This design was run with a modified .lib file in place of the original IHP SG13G2 PDK's. Gate delays, capacitances and power were changed (see the excerpt below), so these are not the results of the original IHP SG13G2. The PDK's .lef, .gds and wire RC files are unchanged.

===== config.mk =====
export PLATFORM = ihp-sg13g2
export DESIGN_NAME = bus_cycle_tracker
export DESIGN_NICKNAME = d
export VERILOG_FILES = /design/src/rtl/am386sx_bus_pkg.sv /design/src/rtl/bus_cycle_tracker.sv
export SDC_FILE = /design/constraint.sdc
export NUM_CORES = 1
export LEC_CHECK = 0
export BUFFER_PORTS_ARGS = -buffer_cell sg13g2_buf_2
export CAP_MARGIN = 30
export CORE_ASPECT_RATIO = 1.1
export CORE_UTILIZATION = 25
export DETAILED_ROUTE_END_ITERATION = 8
export LIB_FILES = /design/modified/sg13g2_stdcell_typ_1p20V_25C.lib
export PLACE_DENSITY = 0.42
export SLEW_MARGIN = 30
export SYNTH_ARGS = -nofsm -noshare
export SYNTH_HDL_FRONTEND = slang
export SYNTH_SLANG_ARGS = --single-unit

===== constraint.sdc =====
create_clock -name clk2x -period 6.1 [get_ports clk2x]
set_input_delay 0.305 -clock clk2x [delete_from_list [all_inputs] [get_ports clk2x]]
set_output_delay 0.305 -clock clk2x [all_outputs]
set_load 0.01 [all_outputs]

===== src/rtl/am386sx_bus_pkg.sv =====
// am386sx_bus_pkg: shared types, control-bit indices and limits for the 386SX bus probe.
package am386sx_bus_pkg;
  typedef enum logic {IDLE = 1'b0, T2 = 1'b1} state_e;
  localparam int MIO = 2;
  localparam int DC = 1;
  localparam int WR = 0;
  localparam int ADDR_W = 24;
  localparam int DATA_W = 16;
  localparam int WAIT_MAX = 15;
  localparam int DROP_MAX = 255;
endpackage


===== src/rtl/bus_cycle_tracker.sv =====
// bus_cycle_tracker: follows 386SX bus cycles from ADS_b to READY_b on CLK2 and
// publishes one record per completed cycle through a single valid/ready register.
module bus_cycle_tracker
  import am386sx_bus_pkg::*;
#(
  parameter int ADDRESS_WIDTH = ADDR_W,
  parameter int DATA_WIDTH = DATA_W,
  parameter int TIMEOUT = 64
) (
  input  logic                     clk2x,
  input  logic                     reset,
  input  logic                     ads_b,
  input  logic                     ready_b,
  input  logic [ADDRESS_WIDTH-1:0] address_i,
  input  logic [DATA_WIDTH-1:0]    data_i,
  input  logic [1:0]               be_b,
  input  logic [2:0]               control,
  input  logic [7:0]               cyc_mask,
  output logic                     rec_valid,
  input  logic                     rec_ready,
  output logic [ADDRESS_WIDTH-1:0] rec_addr,
  output logic [DATA_WIDTH-1:0]    rec_data,
  output logic [1:0]               rec_be,
  output logic [2:0]               rec_ctl,
  output logic [3:0]               rec_wait,
  output logic                     rec_timeout,
  output logic [7:0]               drop_cnt,
  output logic                     busy
);
  localparam logic [7:0] TMO = 8'(TIMEOUT);
  state_e                   state_q, state_d;
  logic                     phase_q, phase_d;
  logic [ADDRESS_WIDTH-1:0] addr_q, addr_d;
  logic [1:0]               be_q, be_d;
  logic [2:0]               ctl_q, ctl_d;
  logic [3:0]               wait_q, wait_d, wait_inc;
  logic [7:0]               tmo_q, tmo_d, tmo_inc;
  logic                     rec_valid_q, rec_valid_d;
  logic [ADDRESS_WIDTH-1:0] rec_addr_q, rec_addr_d;
  logic [DATA_WIDTH-1:0]    rec_data_q, rec_data_d;
  logic [1:0]               rec_be_q, rec_be_d;
  logic [2:0]               rec_ctl_q, rec_ctl_d;
  logic [3:0]               rec_wait_q, rec_wait_d;
  logic                     rec_timeout_q, rec_timeout_d;
  logic [7:0]               drop_q, drop_d;
  logic                     complete, timed_out, keep, load;
  always_comb begin
    state_d = state_q;
    phase_d = ~phase_q;
    addr_d = addr_q;
    be_d = be_q;
    ctl_d = ctl_q;
    wait_d = wait_q;
    tmo_d = tmo_q;
    complete = 1'b0;
    timed_out = 1'b0;
    wait_inc = (wait_q == 4'(WAIT_MAX)) ? wait_q : wait_q + 4'd1;
    tmo_inc = tmo_q + 8'd1;
    // phase_q high means this edge ends a processor clock: the only time the bus is looked at
    if (phase_q && state_q == IDLE && !ads_b) begin
      state_d = T2;
      addr_d = address_i;
      be_d = be_b;
      ctl_d = control;
      wait_d = '0;
      tmo_d = '0;
    end else if (phase_q && state_q == T2 && !ready_b) begin
      complete = 1'b1;
      state_d = IDLE;
    end else if (phase_q && state_q == T2) begin
      wait_d = wait_inc;
      tmo_d = tmo_inc;
      complete = (tmo_inc == TMO);
      timed_out = complete;
      state_d = complete ? IDLE : T2;
    end
    keep = cyc_mask[{ctl_q[MIO], ctl_q[DC], ctl_q[WR]}];
    load = complete && keep && (!rec_valid_q || rec_ready);
    rec_valid_d = load || (rec_valid_q && !rec_ready);
    rec_addr_d = load ? addr_q : rec_addr_q;
    rec_data_d = load ? (timed_out ? '0 : data_i) : rec_data_q;
    rec_be_d = load ? be_q : rec_be_q;
    rec_ctl_d = load ? ctl_q : rec_ctl_q;
    rec_wait_d = load ? (timed_out ? wait_inc : wait_q) : rec_wait_q;
    rec_timeout_d = load ? timed_out : rec_timeout_q;
    drop_d = (complete && keep && !load && drop_q != 8'(DROP_MAX)) ? drop_q + 8'd1 : drop_q;
  end
  always_ff @(posedge clk2x or posedge reset) begin
    if (reset) begin
      state_q <= IDLE;
      phase_q <= 1'b0;
      addr_q <= '0;
      be_q <= '0;
      ctl_q <= '0;
      wait_q <= '0;
      tmo_q <= '0;
      rec_valid_q <= 1'b0;
      rec_addr_q <= '0;
      rec_data_q <= '0;
      rec_be_q <= '0;
      rec_ctl_q <= '0;
      rec_wait_q <= '0;
      rec_timeout_q <= 1'b0;
      drop_q <= '0;
    end else begin
      state_q <= state_d;
      phase_q <= phase_d;
      addr_q <= addr_d;
      be_q <= be_d;
      ctl_q <= ctl_d;
      wait_q <= wait_d;
      tmo_q <= tmo_d;
      rec_valid_q <= rec_valid_d;
      rec_addr_q <= rec_addr_d;
      rec_data_q <= rec_data_d;
      rec_be_q <= rec_be_d;
      rec_ctl_q <= rec_ctl_d;
      rec_wait_q <= rec_wait_d;
      rec_timeout_q <= rec_timeout_d;
      drop_q <= drop_d;
    end
  end
  assign rec_valid = rec_valid_q;
  assign rec_addr = rec_addr_q;
  assign rec_data = rec_data_q;
  assign rec_be = rec_be_q;
  assign rec_ctl = rec_ctl_q;
  assign rec_wait = rec_wait_q;
  assign rec_timeout = rec_timeout_q;
  assign drop_cnt = drop_q;
  assign busy = (state_q == T2);
endmodule


===== ihp-sg13g2_excerpts/config.mk =====
# Excerpt of ihp-sg13g2/config.mk
# The design's config.mk overrides what is set with ?=.
export DONT_USE_CELLS += \
sg13g2_lgcp_1 \
sg13g2_sighold \
sg13g2_slgcp_1 \
sg13g2_dfrbp_2
export MIN_ROUTING_LAYER    ?= Metal2
export MAX_ROUTING_LAYER    ?= Metal5

===== ihp-sg13g2_excerpts/tech.lef =====
# Excerpt of ihp-sg13g2/lef/sg13g2_tech.lef
LAYER Metal1
  TYPE ROUTING ;
  DIRECTION HORIZONTAL ;
  PITCH 0.42 ;
  WIDTH 0.16 ;
END Metal1
LAYER Metal2
  TYPE ROUTING ;
  DIRECTION VERTICAL ;
  PITCH 0.48 ;
  WIDTH 0.20 ;
END Metal2
LAYER Metal3
  TYPE ROUTING ;
  DIRECTION HORIZONTAL ;
  PITCH 0.42 ;
  WIDTH 0.20 ;
END Metal3
LAYER Metal4
  TYPE ROUTING ;
  DIRECTION VERTICAL ;
  PITCH 0.48 ;
  WIDTH 0.20 ;
END Metal4
LAYER Metal5
  TYPE ROUTING ;
  DIRECTION HORIZONTAL ;
  PITCH 0.42 ;
  WIDTH 0.20 ;
END Metal5
# Excerpt of ihp-sg13g2/lef/sg13g2_stdcell.lef
SITE CoreSite
  CLASS CORE ;
  SIZE 0.48 BY 3.78 ;
END CoreSite

===== ihp-sg13g2_excerpts/setRC.tcl =====
# Excerpt of ihp-sg13g2/setRC.tcl
# kohm/um and pF/um, for estimates until the routed wires are extracted.
set_layer_rc -layer Metal2 -resistance 2.53519E-03 -capacitance 1.69121E-04
set_layer_rc -layer Metal3 -resistance 1.54329E-03 -capacitance 1.82832E-04
set_layer_rc -layer Metal4 -resistance 6.31424E-04 -capacitance 1.66454E-04
set_layer_rc -layer Metal5 -resistance 6.84051E-04 -capacitance 8.57431E-05
set_wire_rc -signal -resistance 2.07259E-03 -capacitance 1.73072E-04
set_wire_rc -clock -resistance 2.48603E-03 -capacitance 1.44812E-04

===== ihp-sg13g2_excerpts/modified/cells.lib =====
/* modified .lib: these are not the original PDK's values */
/* Excerpt of the modified library that the flow read. Cells: for some kinds of gate, the type with
   the most instances after synthesis of the first run. It also covers part of the worst setup path
   after synthesis of the first run. Delay tables are given for some arcs of that path, cut to the
   rows and columns near its slews and loads. Where several tables fit an arc's edges, the slowest
   sets its delay; tables that set no delay on this path are left out. The other tables are samples,
   cut to their first index points. Everything else is left out. */
/* /design/modified/sg13g2_stdcell_typ_1p20V_25C.lib (modified) */
library (sg13g2_stdcell_typ_1p20V_25C) {
  delay_model : table_lookup;
  capacitive_load_unit (1,pf);
  leakage_power_unit : "1pW";
  time_unit : "1ns";
  voltage_unit : "1V";
  input_threshold_pct_fall : 50;
  input_threshold_pct_rise : 50;
  nom_voltage : 1.2;
  output_threshold_pct_fall : 50;
  output_threshold_pct_rise : 50;
  slew_lower_threshold_pct_fall : 20;
  slew_lower_threshold_pct_rise : 20;
  slew_upper_threshold_pct_fall : 80;
  slew_upper_threshold_pct_rise : 80;
  power_lut_template (POWER_7x7ds1) {
    variable_1 : input_transition_time;
    variable_2 : total_output_net_capacitance;
  }
  lu_table_template (TIMING_DELAY_7x7ds1) {
    variable_1 : input_net_transition;
    variable_2 : total_output_net_capacitance;
  }
  power_lut_template (passive_POWER_7x1ds1) {
    variable_1 : input_transition_time;
  }
  cell (sg13g2_a21oi_1) {
    area : 9.072;
    cell_leakage_power : 43.5013;
    pin (Y) {
      direction : "output";
      function : "!((A1*A2)+B1)";
      max_capacitance : 0.3;
    }
    pin (A1) {
      direction : "input";
      capacitance : 0.00331531;
    }
    pin (A2) {
      direction : "input";
      capacitance : 0.00335444;
    }
    pin (B1) {
      direction : "input";
      capacitance : 0.00316612;
    }
  }
  cell (sg13g2_a221oi_1) {
    area : 14.5152;
    pin (Y) {
      direction : "output";
      function : "!((A1*A2)+(B1*B2)+C1)";
      max_capacitance : 0.3;
      timing () {
        related_pin : "B1";
        timing_sense : negative_unate;
        timing_type : combinational;
        when : "(A1 * !A2 * B2 * !C1)";
        cell_rise (TIMING_DELAY_7x7ds1) {
          index_1 ("0.0966, 0.174");
          index_2 ("0.001, 0.0234");
          values ( \
            "0.15141, 0.404178", \
            "0.175567, 0.436377" \
          );
        }
      }
    }
    pin (A1) {
      direction : "input";
      capacitance : 0.00326321;
    }
    pin (A2) {
      direction : "input";
      capacitance : 0.00330272;
    }
    pin (B1) {
      direction : "input";
      capacitance : 0.00321698;
    }
    pin (B2) {
      direction : "input";
      capacitance : 0.00332265;
    }
    pin (C1) {
      direction : "input";
      capacitance : 0.00314149;
    }
  }
  cell (sg13g2_and2_1) {
    area : 9.072;
    cell_leakage_power : 57.7962;
    pin (X) {
      direction : "output";
      function : "(A*B)";
      max_capacitance : 0.3;
      timing () {
        related_pin : "A";
        timing_sense : positive_unate;
        timing_type : combinational;
        cell_rise (TIMING_DELAY_7x7ds1) {
          index_1 ("0.0186, 0.0966");
          index_2 ("0.001, 0.0234, 0.039");
          values ( \
            "0.103424, 0.210728, 0.278905", \
            "0.15364, 0.262462, 0.33052" \
          );
        }
      }
      internal_power () {
        related_pin : "B";
        rise_power (POWER_7x7ds1) {
          index_1 ("0.0186, 0.0966");
          index_2 ("0.001, 0.0234");
          values ( \
            "0.00651595, 0.00685155", \
            "0.00631038, 0.0066108" \
          );
        }
      }
    }
    pin (A) {
      direction : "input";
      capacitance : 0.00254256;
    }
    pin (B) {
      direction : "input";
      capacitance : 0.00253612;
    }
  }
  cell (sg13g2_buf_1) {
    area : 7.2576;
    cell_leakage_power : 72.8092;
    pin (X) {
      direction : "output";
      function : "A";
      max_capacitance : 0.3;
    }
    pin (A) {
      direction : "input";
      capacitance : 0.00190125;
    }
  }
  cell (sg13g2_buf_4) {
    area : 14.5152;
    pin (X) {
      direction : "output";
      function : "A";
      max_capacitance : 1.2;
      timing () {
        related_pin : "A";
        timing_sense : positive_unate;
        timing_type : combinational;
        cell_rise (TIMING_DELAY_7x7ds1) {
          index_1 ("0.0966, 0.174");
          index_2 ("0.001, 0.0936");
          values ( \
            "0.147456, 0.248054", \
            "0.18611, 0.289948" \
          );
        }
      }
    }
    pin (A) {
      direction : "input";
      capacitance : 0.00310981;
    }
  }
  cell (sg13g2_buf_8) {
    area : 23.5872;
    pin (X) {
      direction : "output";
      function : "A";
      max_capacitance : 2.4;
      timing () {
        related_pin : "A";
        timing_sense : positive_unate;
        timing_type : combinational;
        cell_fall (TIMING_DELAY_7x7ds1) {
          index_1 ("0.0186, 0.0966");
          index_2 ("0.001, 0.1872, 0.312");
          values ( \
            "0.0825834, 0.168445, 0.215236", \
            "0.131259, 0.218706, 0.265575" \
          );
        }
      }
    }
    pin (A) {
      direction : "input";
      capacitance : 0.00719526;
    }
  }
  cell (sg13g2_dfrbpq_1) {
    area : 48.9888;
    cell_leakage_power : 224.627;
    pin (Q) {
      direction : "output";
      function : "IQ";
      max_capacitance : 0.3;
      timing () {
        related_pin : "CLK";
        timing_sense : non_unate;
        timing_type : rising_edge;
        cell_rise (TIMING_DELAY_7x7ds1) {
          index_1 ("0.0186, 0.0966, 0.174");
          index_2 ("0.001, 0.0234");
          values ( \
            "0.19539, 0.276945", \
            "0.242354, 0.324627", \
            "0.27444, 0.356563" \
          );
        }
      }
    }
    pin (CLK) {
      direction : "input";
      capacitance : 0.00207726;
      internal_power () {
        rise_power (passive_POWER_7x1ds1) {
          index_1 ("0.0186, 0.0966, 0.174");
          values ( \
            "0.0124829, 0.0120464, 0.0120762" \
          );
        }
      }
    }
    pin (D) {
      direction : "input";
      capacitance : 0.00106471;
    }
    pin (RESET_B) {
      direction : "input";
      capacitance : 0.00381499;
    }
    ff (IQ,IQN) {
      clear : "RESET_B'";
      clocked_on : "CLK";
      next_state : "D";
    }
  }
  cell (sg13g2_inv_1) {
    area : 5.4432;
    cell_leakage_power : 26.4613;
    pin (Y) {
      direction : "output";
      function : "!(A)";
      max_capacitance : 0.3;
      timing () {
        related_pin : "A";
        timing_sense : negative_unate;
        timing_type : combinational;
        cell_rise (TIMING_DELAY_7x7ds1) {
          index_1 ("0.0186, 0.0966");
          index_2 ("0.001, 0.0234");
          values ( \
            "0.0211816, 0.0874438", \
            "0.0410284, 0.1312" \
          );
        }
      }
    }
    pin (A) {
      direction : "input";
      capacitance : 0.00229396;
    }
  }
  cell (sg13g2_mux2_1) {
    area : 18.144;
    cell_leakage_power : 157.657;
    pin (X) {
      direction : "output";
      function : "(!S*A0)+(S*A1)";
      max_capacitance : 0.3;
      timing () {
        related_pin : "S";
        timing_sense : negative_unate;
        timing_type : combinational;
        when : "(A0 * !A1)";
        cell_rise (TIMING_DELAY_7x7ds1) {
          index_1 ("0.0186, 0.0966, 0.174");
          index_2 ("0.001, 0.0234, 0.039");
          values ( \
            "0.156009, 0.249485, 0.308457", \
            "0.200965, 0.294582, 0.353573", \
            "0.228924, 0.322506, 0.38139" \
          );
        }
      }
      internal_power () {
        related_pin : "S";
        rise_power (POWER_7x7ds1) {
          index_1 ("0.0186, 0.0966");
          index_2 ("0.001, 0.0234");
          values ( \
            "0.00680758, 0.00709303", \
            "0.00673907, 0.00701005" \
          );
        }
      }
    }
    pin (A0) {
      direction : "input";
      capacitance : 0.00233566;
    }
    pin (A1) {
      direction : "input";
      capacitance : 0.00242307;
    }
    pin (S) {
      direction : "input";
      capacitance : 0.00424226;
    }
  }
  cell (sg13g2_nand2_1) {
    area : 7.2576;
    cell_leakage_power : 31.6858;
    pin (Y) {
      direction : "output";
      function : "!(A*B)";
      max_capacitance : 0.3;
    }
    pin (A) {
      direction : "input";
      capacitance : 0.00230874;
    }
    pin (B) {
      direction : "input";
      capacitance : 0.0023825;
    }
  }
  cell (sg13g2_nand4_1) {
    area : 10.8864;
    pin (Y) {
      direction : "output";
      function : "!(A*B*C*D)";
      max_capacitance : 0.3;
      timing () {
        related_pin : "B";
        timing_sense : negative_unate;
        timing_type : combinational;
        cell_fall (TIMING_DELAY_7x7ds1) {
          index_1 ("0.0186, 0.0966");
          index_2 ("0.001, 0.0234, 0.039");
          values ( \
            "0.133187, 0.466, 0.694765", \
            "0.181585, 0.525891, 0.755777" \
          );
        }
      }
    }
    pin (A) {
      direction : "input";
      capacitance : 0.00229682;
    }
    pin (B) {
      direction : "input";
      capacitance : 0.00240827;
    }
    pin (C) {
      direction : "input";
      capacitance : 0.00242326;
    }
    pin (D) {
      direction : "input";
      capacitance : 0.00239947;
    }
  }
  cell (sg13g2_nor2_1) {
    area : 7.2576;
    cell_leakage_power : 31.5109;
    pin (Y) {
      direction : "output";
      function : "!(A+B)";
      max_capacitance : 0.3;
      timing () {
        related_pin : "A";
        timing_sense : negative_unate;
        timing_type : combinational;
        cell_rise (TIMING_DELAY_7x7ds1) {
          index_1 ("0.0186, 0.0966");
          index_2 ("0.001, 0.0234, 0.039");
          values ( \
            "0.0599855, 0.247271, 0.375655", \
            "0.0938232, 0.291777, 0.420593" \
          );
        }
      }
    }
    pin (A) {
      direction : "input";
      capacitance : 0.00294946;
    }
    pin (B) {
      direction : "input";
      capacitance : 0.00283149;
    }
  }
  cell (sg13g2_o21ai_1) {
    area : 9.072;
    cell_leakage_power : 56.988;
    pin (Y) {
      direction : "output";
      function : "!((A1+A2)*B1)";
      max_capacitance : 0.3;
      timing () {
        related_pin : "A1";
        timing_sense : negative_unate;
        timing_type : combinational;
        cell_rise (TIMING_DELAY_7x7ds1) {
          index_1 ("0.0186, 0.0966, 0.174");
          index_2 ("0.001, 0.0234");
          values ( \
            "0.0701836, 0.234808", \
            "0.100116, 0.268834", \
            "0.119578, 0.297953" \
          );
        }
      }
    }
    pin (A1) {
      direction : "input";
      capacitance : 0.00350641;
    }
    pin (A2) {
      direction : "input";
      capacitance : 0.00347422;
    }
    pin (B1) {
      direction : "input";
      capacitance : 0.00333802;
    }
  }
  cell (sg13g2_or3_1) {
    area : 12.7008;
    pin (X) {
      direction : "output";
      function : "(A+B+C)";
      max_capacitance : 0.3;
      timing () {
        related_pin : "A";
        timing_sense : positive_unate;
        timing_type : combinational;
        cell_fall (TIMING_DELAY_7x7ds1) {
          index_1 ("0.174, 0.3294, 0.6408");
          index_2 ("0.001, 0.0234");
          values ( \
            "0.325465, 0.464298", \
            "0.376052, 0.520753", \
            "0.444571, 0.600862" \
          );
        }
      }
    }
    pin (A) {
      direction : "input";
      capacitance : 0.00243858;
    }
    pin (B) {
      direction : "input";
      capacitance : 0.00237597;
    }
    pin (C) {
      direction : "input";
      capacitance : 0.0022589;
    }
  }
  cell (sg13g2_or4_2) {
    area : 16.3296;
    cell_leakage_power : 79.9399;
    pin (X) {
      direction : "output";
      function : "(A+B+C+D)";
      max_capacitance : 0.6;
    }
    pin (A) {
      direction : "input";
      capacitance : 0.00241384;
    }
    pin (B) {
      direction : "input";
      capacitance : 0.00234542;
    }
    pin (C) {
      direction : "input";
      capacitance : 0.00231569;
    }
    pin (D) {
      direction : "input";
      capacitance : 0.00223538;
    }
  }
  cell (sg13g2_xnor2_1) {
    area : 14.5152;
    cell_leakage_power : 103.227;
    pin (Y) {
      direction : "output";
      function : "!(A^B)";
      max_capacitance : 0.3;
      timing () {
        related_pin : "A";
        timing_sense : non_unate;
        timing_type : combinational;
        cell_rise (TIMING_DELAY_7x7ds1) {
          index_1 ("0.0186, 0.0966, 0.174");
          index_2 ("0.001, 0.0234, 0.039");
          values ( \
            "0.0582038, 0.199464, 0.295691", \
            "0.0876734, 0.233884, 0.330501", \
            "0.105981, 0.263613, 0.361064" \
          );
        }
      }
    }
    pin (A) {
      direction : "input";
      capacitance : 0.00573423;
    }
    pin (B) {
      direction : "input";
      capacitance : 0.00519008;
    }
  }
}

The following results are with the modified .lib, not the original.
# Use of the excerpt's cells after synthesis of the first run
[synth_cell_usage]
columns = ["cell_type", "n", "total_area_um2"]
rows = [
  ["dfrbpq_1", 102, 4996.9],
  ["mux2_1", 83, 1506.0],
  ["and2_1", 20, 181.4],
  ["nor2_1", 16, 116.1],
  ["nand2_1", 10, 72.6],
  ["xnor2_1", 8, 116.1],
  ["buf_1", 8, 58.1],
  ["inv_1", 8, 43.5],
  ["nand4_1", 5, 54.4],
  ["o21ai_1", 5, 45.4],
  ["a21oi_1", 4, 36.3],
  ["buf_8", 1, 23.6],
  ["or4_2", 1, 16.3],
  ["a221oi_1", 1, 14.5],
  ["buf_4", 1, 14.5],
  ["or3_1", 1, 12.7],
  ["types not in the excerpt (13)", 36, 616.9],
  ["total", 310, 7925.3],
]

# Slew, load and delay along the worst setup path after synthesis of the first run
# No wires, ideal clock.
[synth_launch]
path_type = "register to register"
launch_clock_arrival_ns = 0.0000
[synth_path_arcs]
columns = ["cell_type", "arc", "edges", "input_slew_ns", "fanout", "load_pF", "cell_delay_ns", "t_out_ns"]
rows = [
  ["dfrbpq_1", "CLK to Q", "rise to rise", 0.0000, 4, 0.0134, 0.2292, 0.2292],
  ["nand4_1", "B to Y", "rise to fall", 0.0809, 4, 0.0108, 0.3210, 0.5502],
  ["or3_1", "A to X", "fall to fall", 0.2957, 3, 0.0095, 0.4196, 0.9698],
  ["a221oi_1", "B1 to Y", "fall to rise", 0.1038, 1, 0.0032, 0.1790, 1.1488],
  ["buf_4", "A to X", "rise to rise", 0.1374, 9, 0.0242, 0.1934, 1.3422],
  ["nand2b_2", "B to Y", "rise to fall", 0.0601, 1, 0.0071, 0.1002, 1.4425],
  ["buf_8", "A to X", "fall to fall", 0.0773, 5, 0.0704, 0.1517, 1.5942],
  ["buf_16", "A to X", "fall to fall", 0.0564, 10, 0.0420, 0.1159, 1.7100],
  ["mux2_1", "S to X", "fall to rise", 0.0328, 1, 0.0011, 0.1644, 1.8745],
]
[synth_capture]
t_arrival_ns = 1.8745
required_ns = 5.9487
setup_slack_ns = 4.0742

The following results are with the modified .lib, not the original.
==> results.py, run 1 <==
metrics = {
    "synthesis": {
        "synth_mux_area_share_pct": 19.96,
        "synth_top_area_cell": "dfrbpq_1",
        "yosys.area_share.simple_pct": 8.448,
        "synth_nets": 368,
        "seq_area_frac_synth_pct": 63.05,
        "yosys_register_bits": 102,
        "synth_cells": 310,
        "yosysUniqueCellTypes": 29,
        "syn_area_mm2": 0.007925,
        "syn_area_per_cell_um2": 25.57,
        "synth_compound_area_share_pct": 1.534,
        "yosysTopAreaCellShare_pct": 63.05,
        "yosys_warnings": 1,
        "synthTopCellsByArea": "dfrbpq_1, mux2_1, buf_16",
        "synth_comb_area_leader": "multiplexers",
        "synth_xor_area_share_pct": 2.381,
    },
    "clocking": {
        "cts_root_buf": "buf_8",
        "cts_tree": "built",
        "cts_resized": 0,
        "clock_path_buffers": 2,
        "clk_latency_ps": 380,
        "path_clk_slew_ps": 40,
        "cts_buffers": 17,
        "cts_setup_buffers": 0,
        "clock_sinks": 102,
        "cts_hold_buffers": 0,
        "cts_max_level": 4,
    },
    "detailed_routing": {
        "vias": 2739,
        "viasPerCell": 5.791,
        "drt_iter0_markers": 127,
        "route.detailed.wl_per_inst_um": 32.67,
        "ant_nets": 0,
        "wl_mm": 15.45,
        "firstDrtPassIters": 3,
        "drc": 0,
    },
    "outcome": {
        "violations": "fanout limit",
        "status": "complete, but fails checks",
    },
    "min_path": {
        "hp-class": "in2reg",
    },
    "worst_setup_path": {
        "r2r_cells": 9,
        "slowest_stage": "or3_1",
        "cpPeakStageDelay_ps": 470,
        "crit_path_frequent_cell": "buf_1",
        "r2r-start": "tmo_q[1]",
        "reg2reg_to": "rec_addr[16]",
        "required_ps": 6330,
        "start_kind": "flip-flop",
        "crit_chain": "nand4_1 > or3_1 > a221oi_1 > nand2b_2 > buf_1 > buf_1 > buf_1 > buf_1 > mux2_1",
        "setup.worst_path.class": "reg2reg",
        "crit_path_max_fanout": 8,
        "arrival_ps": 3390,
        "end_kind": "flip-flop",
        "cp-endpoint": "rec_addr[16]",
        "worst-r2r-setup-slack_ps": 2940,
        "cp-startpoint": "tmo_q[1]",
    },
    "timing": {
        "tightest_slew_ps": 587.5,
        "finalSetupViolCount": 0,
        "fin_setup_tns_ps": 0,
        "max_freq_mhz": 316.3,
        "slew_headroom_pct": 76.57,
        "hold_violations": 0,
        "post-route-period-util_pct": 51.82,
        "slew_viol_final": 0,
        "rsz0062_at_grt": "no",
        "finalClockSkew_ps": 15.59,
        "finalHoldWorstSlack_ps": 170.9,
        "drv_fanout": 1,
        "min_period_ps": 3161,
    },
    "power_and_ir_drop": {
        "p_per_area_mw_per_mm2": 237.8,
        "p_int_mw": 1.922,
        "power_frac_comb_pct": 14.4,
        "p_leak_nw": 932.6,
        "seq_power_share_pct": 61.6,
        "p_sw_share_pct": 17.07,
        "switchingPower_mw": 0.3956,
        "peakVddDrop_mv": 1.687,
        "p_clk_share_pct": 24.0,
    },
    "floorplanning": {
        "fp-row-count": 49,
        "core_area_mm2": 0.03138,
        "die_area_mm2": 0.04540,
        "tap_cells": 0,
        "initial_core_util_pct": 25.25,
        "fp.dieH_um": 221.7,
        "ioPinCount": 118,
        "die_x_um": 204.8,
    },
    "finish": {
        "n_antenna_cell": 0,
        "final_cell_mix": "buf_2, dfrbpq_1, mux2_1",
        "fin_area_mm2": 0.009751,
        "instances_no_fill": 473,
        "nets": 523,
        "area_delta_synth_final_pct": 23.03,
        "final_common_cell": "buf_2",
        "drive_gt1_share_pct": 31.08,
    },
    "grt": {
        "grt_max_degree": 17,
        "grt_pass1_vias": 3087,
        "grt_usage_pct": 4.712,
        "grt_pass1_wl_mm": 23.01,
        "grt_overflow": 0,
        "antenna_found_initial": 0,
    },
    "placement": {
        "place_area_mm2": 0.008911,
        "place.gp.congestion": 0.4796,
        "dp_hpwl_mm": 12.08,
        "portBuffers": 117,
        "placed_cells": 446,
    },
    "flow_run": {
        "maxCapViolCount": 0,
    },
}
[sequential cells by signal, indices dropped and copies added, names as in the netlist, 4 cells and up]
register	flops
rec_wait	4
tmo_q	8
wait_q	4
rec_data	16
addr_q	24
rec_addr	24
drop_cnt	8
[area by class of cell]
class	instances	area [µm²]
Inverter	8	43.55
Fill cell	2037	21630
Clock buffer	27	840.1
Timing Repair Buffer	151	1308
Sequential cell	102	4997
Multi-Input combinational cell	185	2562
[synth_stat cells]
master    count
dfrbpq_1    102
mux2_1       83
and2_1       20
nor2_1       16
nand2_1      10
buf_1         8
inv_1         8
xnor2_1       8
nand3_1       7
nor3_1        7
buf_16        5
nand4_1       5
o21ai_1       5
xor2_1        5
a21oi_1       4
a21o_1        2
mux4_1        2
nand2b_1      2
a221oi_1      1
and3_1        1
and4_1        1
buf_4         1
buf_8         1
nand2b_2      1
nor2b_1       1
or2_1         1
or2_2         1
or3_1         1
or4_2         1
[metrics by stage]
step                utilization [%]  worst slack, ps  total power, mW
finish                        31.07             2939            2.318
global route                  31.07             2577            2.412
CTS                           31.07             2864            2.347
floorplan                         -             4074            1.619
detailed placement            28.39             2887            1.785
global placement              28.39             3088            1.784
[logic make-up after synthesis]
kind of cell,after synthesis
AO/OA/AOI/OAI,12
multiplexers,85
buffers and inverters,23
flip-flops,102
AND/OR/NAND/NOR,75
XOR/XNOR,13
[routing by layer]
layer	part of all wire (%)	wire, µm	GRT usage [%]
Metal5	0	0	0
Metal4	0.10	16	0
Metal3	47	7240	7.832
Metal2	53	8197	11.39
[power groups by stage]
stage / registers, mW / clock network [mW] / logic (mW)
finish: 1.43 / 0.555 / 0.334
global route: 1.45 / 0.596 / 0.368
CTS: 1.43 / 0.570 / 0.345
detailed placement: 1.44 / 0 / 0.343
global placement: 1.44 / 0 / 0.339
floorplan: 1.46 / 0 / 0.163
[critical path, delay by kind of cell (launching register included)]
kind                   cells  cell delay, ps
multiplexers               1             250
AO/OA/AOI/OAI              1             270
AND/OR/NAND/NOR            3            1190
buffers and inverters      4            1040
flip-flops                 1             270
[how the worst min path moves through the flow]
stage	from	endpoint	cells after the start
final	address_i[11]	addr_q[11]	2
after global routing	address_i[12]	addr_q[12]	2
after CTS	address_i[7]	addr_q[7]	2
after detailed placement	phase_q	phase_q	1
after global placement	phase_q	phase_q	1
after floorplan	phase_q	phase_q	1
Power figures use the tool's default switching activity.
==> run 2: changes to the inputs <==
--- a/config.mk
+++ b/config.mk
@@ -5,13 +5,14 @@
 export SDC_FILE = /design/constraint.sdc
 export NUM_CORES = 1
 export LEC_CHECK = 0
+export ABC_AREA = 1
 export BUFFER_PORTS_ARGS = -buffer_cell sg13g2_buf_2
 export CAP_MARGIN = 30
 export CORE_ASPECT_RATIO = 1.1
 export CORE_UTILIZATION = 25
 export DETAILED_ROUTE_END_ITERATION = 8
 export LIB_FILES = /design/modified/sg13g2_stdcell_typ_1p20V_25C.lib
-export PLACE_DENSITY = 0.42
+export PLACE_DENSITY = 0.41
 export SLEW_MARGIN = 30
 export SYNTH_ARGS = -nofsm -noshare
 export SYNTH_HDL_FRONTEND = slang
==> constraint.sdc (replaced) <==
create_clock -name clk2x -period 3.3 [get_ports clk2x]
set_input_delay 0.165 -clock clk2x [delete_from_list [all_inputs] [get_ports clk2x]]
set_output_delay 0.165 -clock clk2x [all_outputs]
set_load 0.01 [all_outputs]
The following results are with the modified .lib, not the original.
==> run 2 against run 1 <==
  * The flow still finishes with violations (fanout limit)
  * Final area increased by 8.2%
  * Synthesized area increased by 8.9%
  * Fmax is 27% higher
  * Worst hold slack got worse by 150 ps
  * Count of clock-buffer cells in the layout unchanged
  * Largest cell class unchanged
==> results.py, run 2 <==
metrics = {
    "synthesis": {
        "yosysTopAreaCellShare_pct": 57.92,
        "syn_area_mm2": 0.008627,
        "synthFlopType": "dfrbpq_1",
        "synthTopCellsByArea": "dfrbpq_1, a21oi_2, nor2_2",
        "syn_area_per_cell_um2": 18.67,
        "yosys_warnings": 1,
        "yosysMostFrequentCell": "dfrbpq_1",
        "yosys-top-cells-count": "dfrbpq_1, nand2_1, nor2_2, o21ai_1, a21oi_2",
        "seq_area_frac_synth_pct": 57.92,
        "synth_nets": 520,
        "synth_top_area_cell": "dfrbpq_1",
        "yosys_register_bits": 102,
        "yosysUniqueCellTypes": 27,
        "synth_cells": 462,
    },
    "worst_setup_path": {
        "end_kind": "flip-flop",
        "start_kind": "flip-flop",
        "r2r-start": "busy",
        "required_ps": 3520,
        "slowest_stage": "buf_1",
        "crit_chain": "inv_8 > nor2_2 > nand3_1 > o21ai_1 > o21ai_1 > nor2_2 > buf_1 > buf_1 > nor2_2 > a21oi_2",
        "crit_path_frequent_cell": "nor2_2",
        "arrival_ps": 2700,
        "cp-startpoint": "busy",
        "crit_path_max_fanout": 8,
        "cpPeakStageDelay_ps": 360,
        "setup.worst_path.class": "reg2reg",
    },
    "finish": {
        "area.sequential_mm2": 0.004997,
        "final_cell_mix": "buf_2, dfrbpq_1, nand2_1",
        "n_antenna_cell": 0,
        "drive_gt1_share_pct": 40.78,
        "fin_area_mm2": 0.01055,
        "fillCellCount": 2266,
        "area_delta_synth_final_pct": 22.29,
        "instances_no_fill": 640,
        "final_common_cell": "buf_2",
        "nets": 690,
        "multiInputGateArea_mm2": 0.002856,
    },
    "detailed_routing": {
        "drc": 0,
        "vias": 3505,
        "wl_mm": 17.44,
        "firstDrtPassIters": 4,
        "drt_iter0_markers": 138,
        "route.detailed.wl_per_inst_um": 27.25,
        "viasPerCell": 5.477,
        "ant_nets": 0,
    },
    "clocking": {
        "cts_buffers": 17,
        "cts_tree": "built",
        "clock_path_buffers": 2,
        "clock_sinks": 102,
        "clk_latency_ps": 380,
        "cts_setup_buffers": 0,
        "path_clk_slew_ps": 40,
        "cts_max_level": 4,
        "cts_root_buf": "buf_8",
    },
    "timing": {
        "post-route-period-util_pct": 75.34,
        "rsz0062_at_grt": "no",
        "tightest_slew_ps": 423.3,
        "fin_setup_tns_ps": 0,
        "slew_headroom_pct": 83.12,
        "finalSetupViolCount": 0,
        "slew_viol_final": 0,
        "finalClockSkew_ps": 5.450,
        "hold_violations": 0,
        "finalHoldWorstSlack_ps": 25.27,
        "max_freq_mhz": 402.2,
        "min_period_ps": 2486,
        "drv_fanout": 1,
    },
    "floorplanning": {
        "die_x_um": 212.1,
        "tap_cells": 0,
        "ioPinCount": 118,
        "die_area_mm2": 0.04875,
        "fp.dieH_um": 229.8,
        "initial_core_util_pct": 25.34,
        "core_area_mm2": 0.03405,
        "fp-row-count": 51,
    },
    "power_and_ir_drop": {
        "p_leak_nw": 1001,
        "peakVddDrop_mv": 3.057,
        "p_per_area_mw_per_mm2": 431.1,
        "power_mw": 4.548,
    },
    "grt": {
        "grt_pass1_vias": 3884,
        "antenna_found_initial": 0,
        "grt_overflow": 0,
        "grt_usage_pct": 4.894,
        "grt_pass1_wl_mm": 26.55,
        "grt_max_degree": 17,
    },
    "placement": {
        "dp_hpwl_mm": 13.79,
        "place_area_mm2": 0.009596,
        "place.gp.congestion": 0.4837,
        "portBuffers": 117,
        "placed_cells": 606,
    },
    "min_path": {
        "hp-class": "in2reg",
        "min_from": "address_i[10]",
    },
    "flow_run": {
        "maxCapViolCount": 0,
    },
    "outcome": {
        "violations": "fanout limit",
        "status": "complete, but fails checks",
    },
}
==> run 2: changes by cell type after synthesis, moves of 4 or more <==
cell | before | now
mux2_1 | 83 | 0
nor2_1 | 16 | 26
and2_1 | 20 | 2
nand2_1 | 10 | 64
nand3_1 | 7 | 2
nand4_1 | 5 | 1
buf_8 | 1 | 6
xnor2_1 | 8 | 4
o21ai_1 | 5 | 55
inv_1 | 8 | 49
a21oi_2 | 0 | 50
nor2_2 | 0 | 55
inv_2 | 0 | 4
==> run 2: through the flow <==
stage	util [%]	setup slack [ps]
after floorplan	-	1445
final	30.98	813.8
after global placement	28.18	884.1
after detailed placement	28.18	759.0
after global routing	30.98	521.8
after CTS	30.89	740.8
==> run 2: report_power, final <==
part	total (mW)	internal [mW]	switching (mW)
logic	0.846	0.373	0.473
registers	2.67	2.51	0.158
clock network	1.03	0.708	0.323
==> run 2: area by class of cell <==
type                       instances  area share (%)
sequential                       102           47.36
multi-input combinational        284           27.07
timing repair buffer             170           14.33
clock buffer                      27           7.962
inverter                          57           3.285
==> run 2: worst max-delay path, delay by kind of cell, from the launching register on <==
kind | cells | cell delay (ps)
and+or+nand+nor | 4 | 750
AOI/OAI and AO/OA | 3 | 530
DFF | 1 | 310
buffers and inverters | 3 | 740
==> run 2: cell families after synthesis <==
kind of cell | Yosys count | share of synthesized area (%)
and+or+nand+nor | 163 | 16.70
AOI/OAI and AO/OA | 113 | 15.06
DFF | 102 | 57.92
buffers and inverters | 76 | 8.980
xor gates and xnor gates | 8 | 1.346
==> run 2: repair_timing <==
| action | in CTS | in global routing |
|---|---|---|
| hold buffers | 5 | 2 |
| setup endpoints to repair | 0 | 0 |
| gates resized for setup | 0 | 0 |
| endpoints found under the hold margin | 5 | 2 |
==> run 2: worst paths after layout <==
path,endpoint,cells after the start,slack (ps)
setup / recovery,rec_data[8],10,810
hold / removal,addr_q[10],3,30
setup reg to reg,rec_data[8],10,810
hold reg to reg,phase_q,1,340
max in group asynchronous,addr_q[1],5,2060
min in group asynchronous,rec_data[3],2,210
==> run 2: metal layers <==
metal / global-route usage [%] / routed length (µm) / vias to the layer above
Metal3: 7.496 / 7407 / 22
Metal5: 0 / 0 / -
Metal2: 12.66 / 9872 / 1572
Metal4: 0 / 160 / 0
Metal1: - / - / 1911
==> run 3: changes to the inputs <==
--- a/config.mk
+++ b/config.mk
@@ -12,7 +12,7 @@
 export CORE_UTILIZATION = 25
 export DETAILED_ROUTE_END_ITERATION = 8
 export LIB_FILES = /design/modified/sg13g2_stdcell_typ_1p20V_25C.lib
-export PLACE_DENSITY = 0.41
+export PLACE_DENSITY = 0.43
 export SLEW_MARGIN = 30
 export SYNTH_ARGS = -nofsm -noshare
 export SYNTH_HDL_FRONTEND = slang
==> constraint.sdc (replaced) <==
create_clock -name clk2x -period 2.2 [get_ports clk2x]
set_input_delay 0.11 -clock clk2x [delete_from_list [all_inputs] [get_ports clk2x]]
set_output_delay 0.11 -clock clk2x [all_outputs]
set_load 0.01 [all_outputs]
The following results are with the modified .lib, not the original.
==> run 3 against run 2 <==
  * The run still ends with fanout limit unresolved
  * Final area rose by 6.3%
  * Fmax rose by 26%
  * Count of clock-buffer cells in the layout did not move
  * Sequential power rose by 50%
  * Sequential share of layout area fell by 2.8 points
  * Via count rose by 4.2%
==> results.py, run 3 (same netlist as run 2, synthesis figures left out) <==
metrics = {
    "finish": {
        "final_common_cell": "buf_2",
        "drive_gt1_share_pct": 40.52,
        "final_util_pct": 32.93,
        "final_cell_mix": "buf_2, dfrbpq_1, nand2_1",
        "area_delta_synth_final_pct": 29.97,
        "instances_no_fill": 686,
        "nets": 736,
        "n_antenna_cell": 0,
    },
    "floorplanning": {
        "tap_cells": 0,
        "fp.dieH_um": 229.8,
        "core_area_mm2": 0.03405,
        "die_x_um": 212.1,
        "ioPinCount": 118,
        "fp-row-count": 51,
        "die_area_mm2": 0.04875,
        "initial_core_util_pct": 25.34,
    },
    "worst_setup_path": {
        "start_kind": "flip-flop",
        "required_ps": 2430,
        "r2r_cells": 11,
        "arrival_ps": 2190,
        "cp-startpoint": "busy",
        "cpPeakStageDelay_ps": 310,
        "cp-endpoint": "rec_wait[1]",
        "crit_path_max_fanout": 8,
        "reg2reg_to": "rec_wait[1]",
        "slowest_stage": "dfrbpq_1",
        "setup.worst_path.class": "reg2reg",
        "end_kind": "flip-flop",
        "r2r-start": "busy",
        "crit_chain": "inv_8 > nor2_2 > nand3_1 > o21ai_1 > o21ai_1 > nor2_2 > buf_4 > buf_2 > buf_2 > buf_1 > a21oi_2",
        "worst-r2r-setup-slack_ps": 230,
    },
    "grt": {
        "gr-max-usage-layer": "Metal2",
        "antenna_found_initial": 0,
        "grtUsagemetal3_pct": 7.983,
        "grt_pass1_wl_mm": 27.43,
        "use_metal4_pct": 0,
        "gr-usage-metal2_pct": 12.67,
        "grt_pass1_vias": 4002,
        "grt_usage_pct": 5.034,
        "grt_max_degree": 17,
        "grt_overflow": 0,
    },
    "placement": {
        "portBuffers": 117,
        "dp_hpwl_mm": 14.09,
        "placed_cells": 621,
        "place.gp.congestion": 0.4828,
        "dp_slack_ps": 49.47,
    },
    "power_and_ir_drop": {
        "power_mw": 6.873,
        "p_leak_nw": 978.6,
        "peakVddDrop_mv": 8.515,
        "p_per_area_mw_per_mm2": 612.9,
    },
    "timing": {
        "fin_setup_tns_ps": 0,
        "max_freq_mhz": 508.7,
        "finalClockSkew_ps": 6.242,
        "rsz0062_at_grt": "no",
        "drv_fanout": 1,
        "tightest_slew_ps": 315.3,
        "min_period_ps": 1966,
        "hold_violations": 0,
        "setup_ws_ps": 234.3,
        "slew_viol_final": 0,
        "post-route-period-util_pct": 89.35,
        "slew_headroom_pct": 87.43,
        "finalSetupViolCount": 0,
    },
    "detailed_routing": {
        "routedLengthmetal2_mm": 9.912,
        "vias": 3651,
        "wl_metal3_mm": 7.887,
        "drc": 0,
        "viasPerCell": 5.322,
        "drt_iter0_markers": 124,
        "ant_nets": 0,
        "wl_mm": 17.87,
        "route.detailed.wl_per_inst_um": 26.05,
        "firstDrtPassIters": 4,
        "metal4WireLength_um": 69,
    },
    "min_path": {
        "hp-class": "in2reg",
        "min_path_cells": 3,
    },
    "clocking": {
        "path_clk_slew_ps": 40,
        "cts_root_buf": "buf_8",
        "clock_sinks": 102,
        "clock_path_buffers": 2,
        "cts_max_level": 4,
        "cts_buffers": 17,
        "clk_latency_ps": 380,
        "cts_tree": "built",
    },
    "outcome": {
        "status": "complete, but fails checks",
        "violations": "fanout limit",
    },
    "flow_run": {
        "maxCapViolCount": 0,
    },
}
run 3: cell type report:
cell class,instances,area [µm²]
repair buffers,216,2174
flip-flops and latches,102,4997
fillers,2256,22840
multi-input cells,284,2856
clock buffers,27,840.1
inverters,57,346.6
run 3: repair_timing:
item / CTS / global route
endpoints found under the setup margin: 0 / 15
setup buffers: 0 / 0
resized for setup: 0 / 7
hold buffers: 38 / 0
hold endpoints to repair: 38 / 0
run 3: worst max-delay path, delay by kind of cell, from the launching register on:
kind / cells / cell delay (ps)
AO/OA/AOI/OAI: 3 / 360
buffers and inverters: 5 / 740
flip-flops: 1 / 310
AND/OR/NAND/NOR: 3 / 420
run 3: through the flow:
stage / hold slack [ps] / area [µm²]
after floorplan: 250.1 / 8627
after global placement: 315.7 / 9722
after detailed placement: 327.9 / 9729
after CTS: 2.822 / 11190
after global routing: 2.039 / 11210
final: 25.47 / 11210
run 3: per-layer routing:
layer   part of all wire (%)  up-vias
Metal1                     -     2002
Metal2                    55     1633
Metal3                    44       16
Metal4                  0.39        0
Metal5                     0        -
run 3: worst min-delay path by stage:
| stage | slack (ps) | end | startpoint |
|---|---|---|---|
| floorplan | 250 | addr_q[0] | address_i[0] |
| global placement | 320 | phase_q | phase_q |
| detailed placement | 330 | phase_q | phase_q |
| CTS | 3 | rec_data[3] | data_i[3] |
| global route | 2 | rec_data[3] | data_i[3] |
| finish | 30 | rec_data[6] | data_i[6] |
run 3: where the power goes:
part / internal, mW / switching [mW]
logic: 0.605 / 0.724
registers: 3.77 / 0.235
clock network: 1.06 / 0.478
